[config.mk]
export PLATFORM = ihp-sg13g2
export DESIGN_NAME = snes_serial_out
export DESIGN_NICKNAME = d
export VERILOG_FILES = /design/src/rtl/snes_pkg.sv /design/src/rtl/snes_sync_edge.sv /design/src/rtl/snes_serial_out.sv
export SDC_FILE = /design/constraint.sdc
export NUM_CORES = 1
export LEC_CHECK = 0
export BUFFER_PORTS_ARGS = -buffer_cell sg13g2_buf_1
export CORE_UTILIZATION = 59
export DETAILED_ROUTE_END_ITERATION = 12
export PLACE_DENSITY = 0.81
export SLEW_MARGIN = 20
export SYNTH_ARGS = -nofsm -noshare
export SYNTH_HDL_FRONTEND = slang
export SYNTH_SLANG_ARGS = --single-unit
[constraint.sdc]
create_clock -name clk_i -period 1.28 [get_ports clk_i]
set_input_delay 0.064 -clock clk_i [delete_from_list [all_inputs] [get_ports clk_i]]
set_output_delay 0.064 -clock clk_i [all_outputs]
set_load 0.01 [all_outputs]
[src/rtl/snes_pkg.sv]
// Shared constants, state type and frame helper for the SNES controller
// serial output block.
package snes_pkg;

  localparam int SNES_BUTTON_BITS = 12;
  localparam int SNES_FRAME_BITS  = 16;

  // Button positions in the parallel word (and in serial bit order)
  localparam int BTN_B      = 0;
  localparam int BTN_Y      = 1;
  localparam int BTN_SELECT = 2;
  localparam int BTN_START  = 3;
  localparam int BTN_UP     = 4;
  localparam int BTN_DOWN   = 5;
  localparam int BTN_LEFT   = 6;
  localparam int BTN_RIGHT  = 7;
  localparam int BTN_A      = 8;
  localparam int BTN_X      = 9;
  localparam int BTN_L      = 10;
  localparam int BTN_R      = 11;

  typedef enum logic [1:0] {
    IDLE  = 2'd0,
    LATCH = 2'd1,
    SHIFT = 2'd2,
    DONE  = 2'd3
  } snes_state_t;

  // Upper four frame bits are unused ID bits and read back as "not pressed".
  function automatic logic [SNES_FRAME_BITS-1:0] frame_load(
    input logic [SNES_BUTTON_BITS-1:0] b
  );
    return {{(SNES_FRAME_BITS-SNES_BUTTON_BITS){1'b0}}, b};
  endfunction

endpackage

[src/rtl/snes_sync_edge.sv]
// Multi-flop synchronizer followed by an edge-detect flop.
// Ports:
//   clk_i    system clock
//   reset_n  synchronous active-low reset; all flops load RST_VAL
//   din      asynchronous input pin
//   rise     one-cycle pulse on a synchronized 0->1 transition
//   fall     one-cycle pulse on a synchronized 1->0 transition
module snes_sync_edge #(
  parameter int   STAGES  = 2,
  parameter logic RST_VAL = 1'b0
) (
  input  logic clk_i,
  input  logic reset_n,
  input  logic din,
  output logic rise,
  output logic fall
);

  logic [STAGES-1:0] sync_q;
  logic              prev_q;

  // Resetting to the pin's idle level keeps reset release edge-free.
  always_ff @(posedge clk_i) begin
    if (!reset_n) begin
      sync_q <= {STAGES{RST_VAL}};
      prev_q <= RST_VAL;
    end else begin
      sync_q <= {sync_q[STAGES-2:0], din};
      prev_q <= sync_q[STAGES-1];
    end
  end

  assign rise = sync_q[STAGES-1] & ~prev_q;
  assign fall = ~sync_q[STAGES-1] & prev_q;

endmodule

[src/rtl/snes_serial_out.sv]
// Presents a 12-bit button word to a SNES console as a standard controller.
// Ports:
//   clk_i       system clock (2.08 MHz)
//   reset_n     synchronous active-low reset
//   buttons     parallel buttons, 1 = pressed (bit0 B ... bit11 R)
//   snes_latch  console latch pin, async, active-high
//   snes_clk    console clock pin, async, idles high
//   snes_data   serial data to console, active-low
//   busy        high while latching or shifting
//   frame_done  one-cycle pulse after bit 15 has been shifted out
module snes_serial_out
  import snes_pkg::*;
#(
  parameter int SYNC_STAGES    = 2,
  parameter int TIMEOUT_CYCLES = 2080
) (
  input  logic                        clk_i,
  input  logic                        reset_n,
  input  logic [SNES_BUTTON_BITS-1:0] buttons,
  input  logic                        snes_latch,
  input  logic                        snes_clk,
  output logic                        snes_data,
  output logic                        busy,
  output logic                        frame_done
);

  localparam int            TW       = $clog2(TIMEOUT_CYCLES + 1);
  localparam logic [TW-1:0] TMO_LAST = TW'(TIMEOUT_CYCLES - 1);
  localparam logic [TW-1:0] TMO_MAX  = TW'(TIMEOUT_CYCLES);

  logic latch_rise, latch_fall, clk_rise, clk_fall_unused;

  snes_sync_edge #(.STAGES(SYNC_STAGES), .RST_VAL(1'b0)) u_latch_sync (
    .clk_i   (clk_i),
    .reset_n (reset_n),
    .din     (snes_latch),
    .rise    (latch_rise),
    .fall    (latch_fall)
  );

  snes_sync_edge #(.STAGES(SYNC_STAGES), .RST_VAL(1'b1)) u_clk_sync (
    .clk_i   (clk_i),
    .reset_n (reset_n),
    .din     (snes_clk),
    .rise    (clk_rise),
    .fall    (clk_fall_unused)
  );

  snes_state_t                 state_q, state_d;
  logic [SNES_FRAME_BITS-1:0]  shreg_q, shreg_d;
  logic [4:0]                  bit_cnt_q, bit_cnt_d;
  logic [TW-1:0]               tmo_q, tmo_d;
  logic                        done_q, done_d;

  always_ff @(posedge clk_i) begin
    if (!reset_n) begin
      state_q   <= IDLE;
      shreg_q   <= '0;
      bit_cnt_q <= '0;
      tmo_q     <= '0;
      done_q    <= 1'b0;
    end else begin
      state_q   <= state_d;
      shreg_q   <= shreg_d;
      bit_cnt_q <= bit_cnt_d;
      tmo_q     <= tmo_d;
      done_q    <= done_d;
    end
  end

  always_comb begin
    state_d   = state_q;
    shreg_d   = shreg_q;
    bit_cnt_d = bit_cnt_q;
    tmo_d     = tmo_q;
    done_d    = 1'b0;
    // A new latch restarts the frame from any state and beats a
    // coincident clock edge.
    if (latch_rise) begin
      state_d   = LATCH;
      shreg_d   = frame_load(buttons);
      bit_cnt_d = '0;
      tmo_d     = '0;
    end else begin
      case (state_q)
        LATCH: begin
          // Parallel mode: track the buttons until the latch drops.
          shreg_d   = frame_load(buttons);
          bit_cnt_d = '0;
          tmo_d     = '0;
          if (latch_fall) state_d = SHIFT;
        end
        SHIFT: begin
          if (clk_rise) begin
            shreg_d   = shreg_q >> 1;
            bit_cnt_d = bit_cnt_q + 5'd1;
            tmo_d     = '0;
            if (bit_cnt_q == 5'(SNES_FRAME_BITS - 1)) begin
              state_d = DONE;
              done_d  = 1'b1;
            end
          end else begin
            if (tmo_q != TMO_MAX) tmo_d = tmo_q + 1'b1;
            // Console went silent mid-frame: abandon without frame_done.
            if (tmo_q >= TMO_LAST) state_d = IDLE;
          end
        end
        default: ;
      endcase
    end
  end

  always_comb begin
    case (state_q)
      LATCH, SHIFT: snes_data = ~shreg_q[0];
      DONE:         snes_data = 1'b0;
      default:      snes_data = 1'b1;
    endcase
  end

  assign busy       = (state_q == LATCH) || (state_q == SHIFT);
  assign frame_done = done_q;

endmodule
# After elaboration in Yosys (flattened, before gate mapping)
# Index checks and enable logic that the tools add are counted.
[op_classes]
n_lt_le_gt_ge = 1
mux = 16
n_addsub = 2
reduce_logical = 11
bitwise = 10
n_eq_ne = 14
[ops]
columns = ["cell", "n"]
rows = [
  ["$mux W12", 3],
  ["$pmux W16 S2", 1],
  ["$pmux W12 S2", 1],
  ["$mux W16", 1],
  ["$ne A3 B3 Y1 const B", 5],
  ["$add A12 B1 Y12 const B", 1],
  ["$ge A12 B12 Y1 const B", 1],
  ["$ne A12 B12 Y1 const B", 1],
  ["$pmux W5 S2", 1],
  ["$mux W2", 4],
  ["$ne A4 B4 Y1 const B", 2],
  ["$reduce_and A4 Y1", 2],
  ["$not A1 Y1", 7],
  ["$reduce_and A2 Y1", 3],
  ["$add A5 B1 Y5 const B", 1],
  ["$eq A5 B4 Y1 const B", 1],
  ["$mux W5", 1],
  ["$eq A2 B2 Y1 const B", 2],
  ["$ne A2 B2 Y1 const B", 2],
  ["$pmux W2 S2", 1],
  ["$reduce_or A2 Y1", 2],
  ["$reduce_or A4 Y1", 1],
  ["$and A1 B1 Y1", 3],
  ["$reduce_bool A3 Y1", 1],
  ["other kinds (5)", 6],
]
[totals]
wordCells = 65
register_bits = 42
output_inout_bits = 3
in_bits = 16

# Longest topological paths before layout
# Gate-level depths: netlist of run 1.
[logic_depth]
word_depth = 5
depth_mapped = 7
ltp_nobuf = 5

# By module
# From an unflattened synthesis of run 1, not the netlist that was laid out.
[unflattened]
cells_unflattened = 226
area_unflattened_um2 = 3761.1
[by_module_without_submodules]
columns = ["module", "area_per_inst_um2", "seq_area_each_um2", "instances", "cells_per_inst"]
rows = [
  ["snes_serial_out", 3347.4, 1567.6, 1, 208],
  ["snes_sync_edge", 206.8, 147.0, 2, 9],
]

# Worst setup path after synthesis of run 1
# No wires, ideal clock.
[synth_timing]
path_type = "reg-to-reg"
startpoint = "reg state_q[1]"
endpoint = "reg tmo_q[4]"
t_arrival_ns = 0.859
slack_ns = 0.300
setup_ns = 0.121
path_stages_with_launch = 7
path_buffers = 1
period_less_slack_ns = 0.980
t_required_ns = 1.159
path_cell_list = "dfrbpq_1 > buf_8 > xnor2_1 > inv_2 > nand4_1 > xor2_1 > nor2_1"
[synth_via]
elab_chain_cells = 3
elab_cells_between_ends = 6
cone_classes = "eq/ne (3); mux (1); reduce/logical (2)"
[synth_rtl]
columns = ["item", "line", "text"]
rows = [
  ["start: declaration", "snes_serial_out.sv:49", "snes_state_t state_q, state_d;"],
  ["start signal: assignment", "snes_serial_out.sv:63", "state_q <= state_d;"],
  ["$eq A2 B2 Y1 or $eq A2 B1 Y1 (tied branches)", "snes_serial_out.sv:85", "case (state_q)"],
  ["$ne A3 B3 Y1 (no line) or $reduce_bool A2 Y1 (tied branches)", "n/a", ""],
  ["$reduce_and A2 Y1 (no line)", "n/a", ""],
  ["end signal: assignment", "snes_serial_out.sv:66", "tmo_q <= tmo_d;"],
  ["end: declaration", "snes_serial_out.sv:52", "logic [TW-1:0] tmo_q, tmo_d;"],
]
# Parallel ways exist; a longest one is shown, timed or not.
# A chain may end at the register's enable or synchronous reset.

# Worst setup path in the final report of run 1
[layout_timing]
startpoint = "reg tmo_q[2]"
endpoint = "reg tmo_q[11]"
[layout_via]
elab_chain_cells = 4
elab_cells_between_ends = 7
cone_classes = "add/sub (1); eq/ne (2); mux (3); reduce/logical (1)"
[layout_rtl]
columns = ["item", "line", "text"]
rows = [
  ["$add A12 B1 Y12", "snes_serial_out.sv:103", "if (tmo_q != TMO_MAX) tmo_d = tmo_q + 1'b1;"],
  ["$mux W12", "snes_serial_out.sv:103", ""],
  ["$mux W12", "snes_serial_out.sv:94", "if (clk_rise) begin"],
  ["$pmux W12 S2", "snes_serial_out.sv:85", ""],
]
# Parallel ways exist; a longest one is shown, timed or not. The select of a mux whose other input is x is not followed.

==> impl_metrics.csv, run 1 <==
group,metric,value,unit
synthesis,seq_area_frac_synth,48.8,%
final_layout,most-common-layout-cells,"40 x buf_1, 38 x dfrbpq_1, 38 x tiehi, 26 x nor3_1",
final_layout,multiInputGateArea,1680,um2
timing,hold_violations,0,
clocking,root_buffer,"buf_4",
clocking,cts.sinks,38,
clocking,cts_buffers,9,
worst_setup_path,path_cells,"nand4_1 > nor4_2 > nand3_1 > a21oi_1",
pwr,p_sw_share,15.2,%
placed_design,hpwl,4170,um
route,first_iter_violations,100,
synthesis,synth_area,3810,um2
global_routing,grt_pass1_vias,1717,
min_path,hp-class,"in -> reg",
synthesis,synth_xor_xnor_area_share,4.57,%
global_routing,track_usage,6.18,%
synthesis,synth_compound_area_share,8.47,%
die,core_area,6020,um2
timing,timing.final.crit_share,90.2,%
worst_setup_path,worst_ep_arrival_time,1250,ps
timing,slew_headroom,88.3,%
global_routing,grt_pass1_wl,9410,um
route,vias,1719,
worst_setup_path,cp_top_family,"simple AND/OR/NAND/NOR gates",
route,ant_nets,0,
clocking,clk_path_buf_depth,2,
timing,clock.fmax,0.867,GHz
route,routed_wirelength,5530,um
die,top_level_ports,19,
global_routing,antenna_found_initial,0,
final_layout,drive_above_1_share,4.08,%
flow_run,drv_cap,0,
synthesis,ys_warn_count,1,
clocking,clk_latency,220,ps
final_layout,fin_util,73.2,%
pwr,power_frac_clock,22.4,%
route,drt_pass1_iterations,4,
route,wl_per_cell,17.3,um
pwr,p_leak,116,nW
worst_setup_path,max_stage_delay,300,ps
final_layout,layout.nets,335,
die,die_y,115,um
final_layout,diodes,0,
final_layout,fill_cells,292,
die,fp.dieW,115,um
route,drc,0,
pwr,p_comb_share,6.0,%
timing,rsz0062_at_grt,"false",
final_layout,final-seq-area,1860,um2
outcome,status,"completed",
pwr,seqPwrFrac,71.6,%
worst_setup_path,cp-start-kind,"flip-flop",
synthesis,synth_cells,243,
clocking,cts_tree,"built",
die,num_rows,20,
synthesis,ys_types,29,
route,wl_metal4,144,um
timing,period_needed,1150,ps
pwr,ir_worst_vdd,4.25,mV
placed_design,gp_routability_congestion,0.504,
die,initial_core_util,63.3,%
timing,setup_viol,0,
global_routing,grt_overflow,0,
final_layout,final_common_cell,"buf_1",
global_routing,grt_max_degree,9,
worst_setup_path,required,1370,ps
pwr,switchingPower,0.353,mW
placed_design,port_buffers,18,
timing,final_max_slew_viol_count,0,
timing,tightest_slew,295,ps
worst_setup_path,reg2reg_slack,130,ps
worst_setup_path,worst-setup-path-type,"reg -> reg",
synthesis,syn_avg_cell_area,15.7,um2
worst_setup_path,crit_fanout,6,
synthesis,synth_mux_area_share,0,%
pwr,p_int,1.97,mW
timing,drv_fanout,0,
die,taps,0,
worst_setup_path,critPathCaptureType,"flip-flop",
die,die_area,13300,um2
synthesis,ys_seq_elements,38,
synthesis,yosys.area_share.simple,31.1,%
final_layout,area_delta_synth_final,15.7,%
clocking,clk_pin_slew,40,ps
timing,setup_tns,0,ps
synthesis,synth_comb_area_leader,"simple AND/OR/NAND/NOR gates",
worst_setup_path,crit_buf_inv,0,
worst_setup_path,slowest_stage,"nand4_1",
pwr,p_per_area,526,nW/um2
timing,finClkSkew,5.37,ps
route,vias_per_cell,5.39,
route,dr_wl_metal3,2340,um
clocking,htreeDepth,3,
route,wl_metal2,3050,um
metrics by stage:
| stage | hold WS [ps] | cells | total power, mW | setup slack [ps] | instance area, um2 |
|---|---|---|---|---|---|
| 6_report | 31.5 | 319 | 2.32 | 126 | 4410 |
| 5_1_grt | 21.0 | 319 | 2.41 | 0.321 | 4410 |
| 4_1_cts | 22.5 | 318 | 2.34 | 126 | 4400 |
| 3_5_place_dp | 216 | 305 | 1.81 | 139 | 4230 |
| 3_3_place_gp | 214 | 305 | 1.81 | 175 | 4230 |
| 2_1_floorplan | 155 | 280 | 1.78 | 300 | 4080 |
cells by family (layout without fill, tap and decap cells):
| family | count (synthesis) | in the layout |
|---|---|---|
| other | 1 | 38 |
| AND/OR/NAND/NOR | 123 | 123 |
| AO/OA/AOI/OAI | 34 | 34 |
| XOR/XNOR | 12 | 12 |
| flip-flops | 38 | 38 |
| buffers and inverters | 35 | 74 |
cell type report:
class	instances	area share [%]
Sequential cell	38	42.2
Multi-Input combinational cell	169	38.2
Timing Repair Buffer	44	7.74
Tie cell	38	6.26
Clock buffer	9	2.96
Inverter	19	2.39
Clock inverter	2	0.247
power by group through the flow:
stage / registers, mW / clock network [mW] / logic (mW)
floorplan: 1.67 / 0 / 0.104
global placement: 1.68 / 0 / 0.130
detailed placement: 1.68 / 0 / 0.132
CTS: 1.66 / 0.542 / 0.136
global route: 1.66 / 0.585 / 0.159
finish: 1.66 / 0.519 / 0.140
metal layers:
metal	share of wire (%)	track usage, %
Metal2	55	16.0
Metal3	42	9.54
Metal4	2.6	0.0350
Metal5	0	0
synthesized netlist by cell type:
master,n,area (um2)
and4_1,3,43.5
buf_1,9,65.3
xnor2_1,8,116
nor4_2,1,21.8
nand3b_1,4,50.8
nor4_1,10,109
tiehi,1,7.26
a21oi_1,20,181
o21ai_1,10,90.7
inv_1,18,98.0
buf_2,4,36.3
inv_2,1,7.26
nand3_1,6,54.4
buf_4,2,29.0
nor3_1,26,236
xor2_1,4,58.1
and2_1,9,81.6
and3_1,12,152
a221oi_1,1,14.5
nor2b_1,18,163
nand2b_1,8,72.6
nor2_1,12,87.1
buf_8,1,23.6
nand2_1,10,72.6
a22oi_1,1,10.8
nand4_1,3,32.7
or2_1,1,9.07
a21o_1,2,25.4
dfrbpq_1,38,1860
worst paths after layout:
| check | from | endpoint | cells after the start |
|---|---|---|---|
| setup reg to reg | tmo_q[2] | tmo_q[11] | 4 |
| hold reg to reg | u_latch_sync.sync_q[0] | u_latch_sync.sync_q[1] | 1 |
| hold / removal | buttons[11] | shreg_q[11] | 3 |
| setup / recovery | tmo_q[2] | tmo_q[11] | 4 |
flip-flops by register name (all words and copies together) (netlist names):
signal               count
shreg_q                 12
tmo_q                   12
bit_cnt_q                5
state_q                  2
u_clk_sync.sync_q        2
u_latch_sync.sync_q      2
frame_done               1
u_clk_sync.prev_q        1
u_latch_sync.prev_q      1
repair_timing:
item                       CTS  global route
hold buffers                 2             0
resized for setup            0             0
setup endpoints to repair    0             1
setup buffers                0             1
hold endpoints to repair     2             0
tightest hold or removal path, cell delays in order:
cell	delay, ps
buf_1	60
nand3b_1	40
a21oi_1	50
Note: power is estimated with default switching activity, not from simulation.
==> run 2: changes to the inputs <==
Settings changed: CELL_PAD_IN_SITES_DETAIL_PLACEMENT set to 1, CELL_PAD_IN_SITES_GLOBAL_PLACEMENT set to 2, CORE_UTILIZATION 59 to 39, PLACE_DENSITY 0.81 to not set, PLACE_DENSITY_LB_ADDON set to 0.1.
==> run 2 against run 1 <==
  * Utilization decreased by 26 points
  * Sequential power about the same
  * Wire length increased by 14%
  * Final area increased by 0.41%
  * Count of clock-buffer cells in the layout unchanged
  * First-iteration DRC count decreased by 16%
  * Non-clock buffer count increased by 2
  * Maximum frequency increased by 0.63%
  * Combinational power about the same
  * Die area increased by 35%
==> impl_metrics.csv, run 2 (same netlist as run 1, synthesis figures left out) <==
group,metric,value,unit
min_path,min_from,"buttons[11]",
pwr,power,2.34,mW
final_layout,fin_util,47.6,%
worst_setup_path,cp-start-kind,"flip-flop",
final_layout,drive_above_1_share,4.36,%
flow_run,drv_cap,0,
clocking,htreeDepth,3,
clocking,clk_path_buf_depth,2,
die,core_area,9300,um2
worst_setup_path,rr_worst_depth,6,
placed_design,port_buffers,18,
placed_design,hpwl,4850,um
final_layout,design_area,4430,um2
clocking,clk_pin_slew,40,ps
final_layout,final-seq-area,1860,um2
clocking,root_buffer,"buf_4",
timing,drv_fanout,0,
timing,setup_viol,0,
pwr,p_leak,286,nW
final_layout,diodes,0,
min_path,hold-path-cell-count,3,
die,die_y,134,um
outcome,status,"completed",
worst_setup_path,max_stage_delay,240,ps
final_layout,final_common_cell,"buf_1",
die,num_rows,25,
timing,tightest_slew,344,ps
global_routing,track_usage,5.36,%
pwr,p_per_area,528,nW/um2
final_layout,area_delta_synth_final,16.1,%
global_routing,grt_pass1_wl,10700,um
final_layout,fin_cells,321,
route,routed_wirelength,6320,um
clocking,cts.sinks,38,
die,taps,0,
timing,rsz0062_at_grt,"false",
worst_setup_path,worst_ep_arrival_time,1240,ps
route,vias,1714,
placed_design,dp_slack,53.5,ps
final_layout,fill_cells,682,
min_path,hp-class,"in -> reg",
global_routing,antenna_found_initial,0,
die,fp.dieW,134,um
timing,finalWorstSetupSlack,133,ps
route,drt_pass1_iterations,4,
final_layout,layout.nets,337,
worst_setup_path,path_cells,"nor2b_2 > buf_1 > buf_1 > and3_1 > nor3_1 > nor3_1",
global_routing,grt_max_degree,9,
route,vias_per_cell,5.34,
global_routing,grt_pass1_vias,1880,
clocking,cts_tree,"built",
clocking,clk_latency,230,ps
timing,setup_tns,0,ps
pwr,ir_worst_vdd,3.98,mV
route,drc,0,
worst_setup_path,slowest_stage,"dfrbpq_1",
worst_setup_path,critPathCaptureType,"flip-flop",
timing,slew_headroom,86.3,%
route,first_iter_violations,84,
timing,finClkSkew,4.02,ps
final_layout,most-common-layout-cells,"42 x buf_1, 38 x dfrbpq_1, 38 x tiehi, 26 x nor3_1",
timing,holdWs,22.4,ps
global_routing,grt_overflow,0,
die,die_area,17900,um2
worst_setup_path,crit_buf_inv,2,
die,initial_core_util,41.0,%
worst_setup_path,cp_top_family,"simple AND/OR/NAND/NOR gates",
placed_design,gp_routability_congestion,0.468,
route,wl_per_cell,19.7,um
timing,clock.fmax,0.872,GHz
placed_design,place_inst,307,
timing,timing.final.crit_share,89.6,%
placed_design,placedInstanceArea,4240,um2
worst_setup_path,required,1380,ps
timing,hold_violations,0,
worst_setup_path,r2r_end,"shreg_q[4]",
timing,final_max_slew_viol_count,0,
worst_setup_path,reg2reg_slack,130,ps
route,ant_nets,0,
min_path,min_to,"shreg_q[11]",
die,top_level_ports,19,
worst_setup_path,rr_startpoint,"state_q[1]",
worst_setup_path,worst-setup-path-type,"reg -> reg",
timing,period_needed,1150,ps
final_layout,multiInputGateArea,1690,um2
clocking,cts_buffers,9,
worst_setup_path,crit_fanout,8,
final_layout,largestRegisters,"shreg_q (12), tmo_q (12), bit_cnt_q (5)",
-- run 2: cell count changes in the layout (fill, tap and decap cells not counted) --
cell	delta
buf_1	+2
nor2b_2	+1
nor2b_1	-1
-- run 2: final cells by class --
type	instances	share of cell area [%]
inverter	19	2.38
timing repair buffer	46	8.03
multi-input combinational	169	38.1
tie	38	6.23
clock inverter	2	0.246
sequential	38	42.0
clock buffer	9	2.95
-- run 2: worst max path at each step --
| stage | from | end | depth (start not counted) |
|---|---|---|---|
| after global placement | state_q[0] | shreg_q[4] | 5 |
| final | state_q[1] | shreg_q[4] | 6 |
| after floorplan | state_q[1] | tmo_q[4] | 6 |
| after detailed placement | state_q[0] | shreg_q[4] | 5 |
| after CTS | state_q[0] | shreg_q[6] | 5 |
| after global routing | state_q[0] | tmo_q[8] | 7 |
-- run 2: worst reg2reg max path, stage by stage, from the launching register on --
cell,delay [ps]
dfrbpq_1,240
nor2b_2,170
buf_1,150
buf_1,180
and3_1,150
nor3_1,40
nor3_1,80
-- run 2: where the power goes --
part | total (mW) | internal (mW) | switching [mW]
clock | 0.534 | 0.262 | 0.271
combinational | 0.143 | 0.0606 | 0.0821
sequential | 1.66 | 1.64 | 0.0158
total | 2.34 | 1.97 | 0.369
-- run 2: metal layers --
| metal | GRT usage (%) | wire, um | vias to the layer above |
|---|---|---|---|
| Metal1 | - | - | 972 |
| Metal2 | 13.8 | 3680 | 736 |
| Metal3 | 8.29 | 2620 | 6 |
| Metal4 | 0 | 24 | 0 |
| Metal5 | 0 | 0 | - |
-- run 2: repair_timing --
action | 4_1_cts | 5_1_grt
resized for setup | 0 | 2
setup buffers | 0 | 1
hold buffers | 2 | 0
setup endpoints to repair | 0 | 12
hold endpoints to repair | 2 | 0
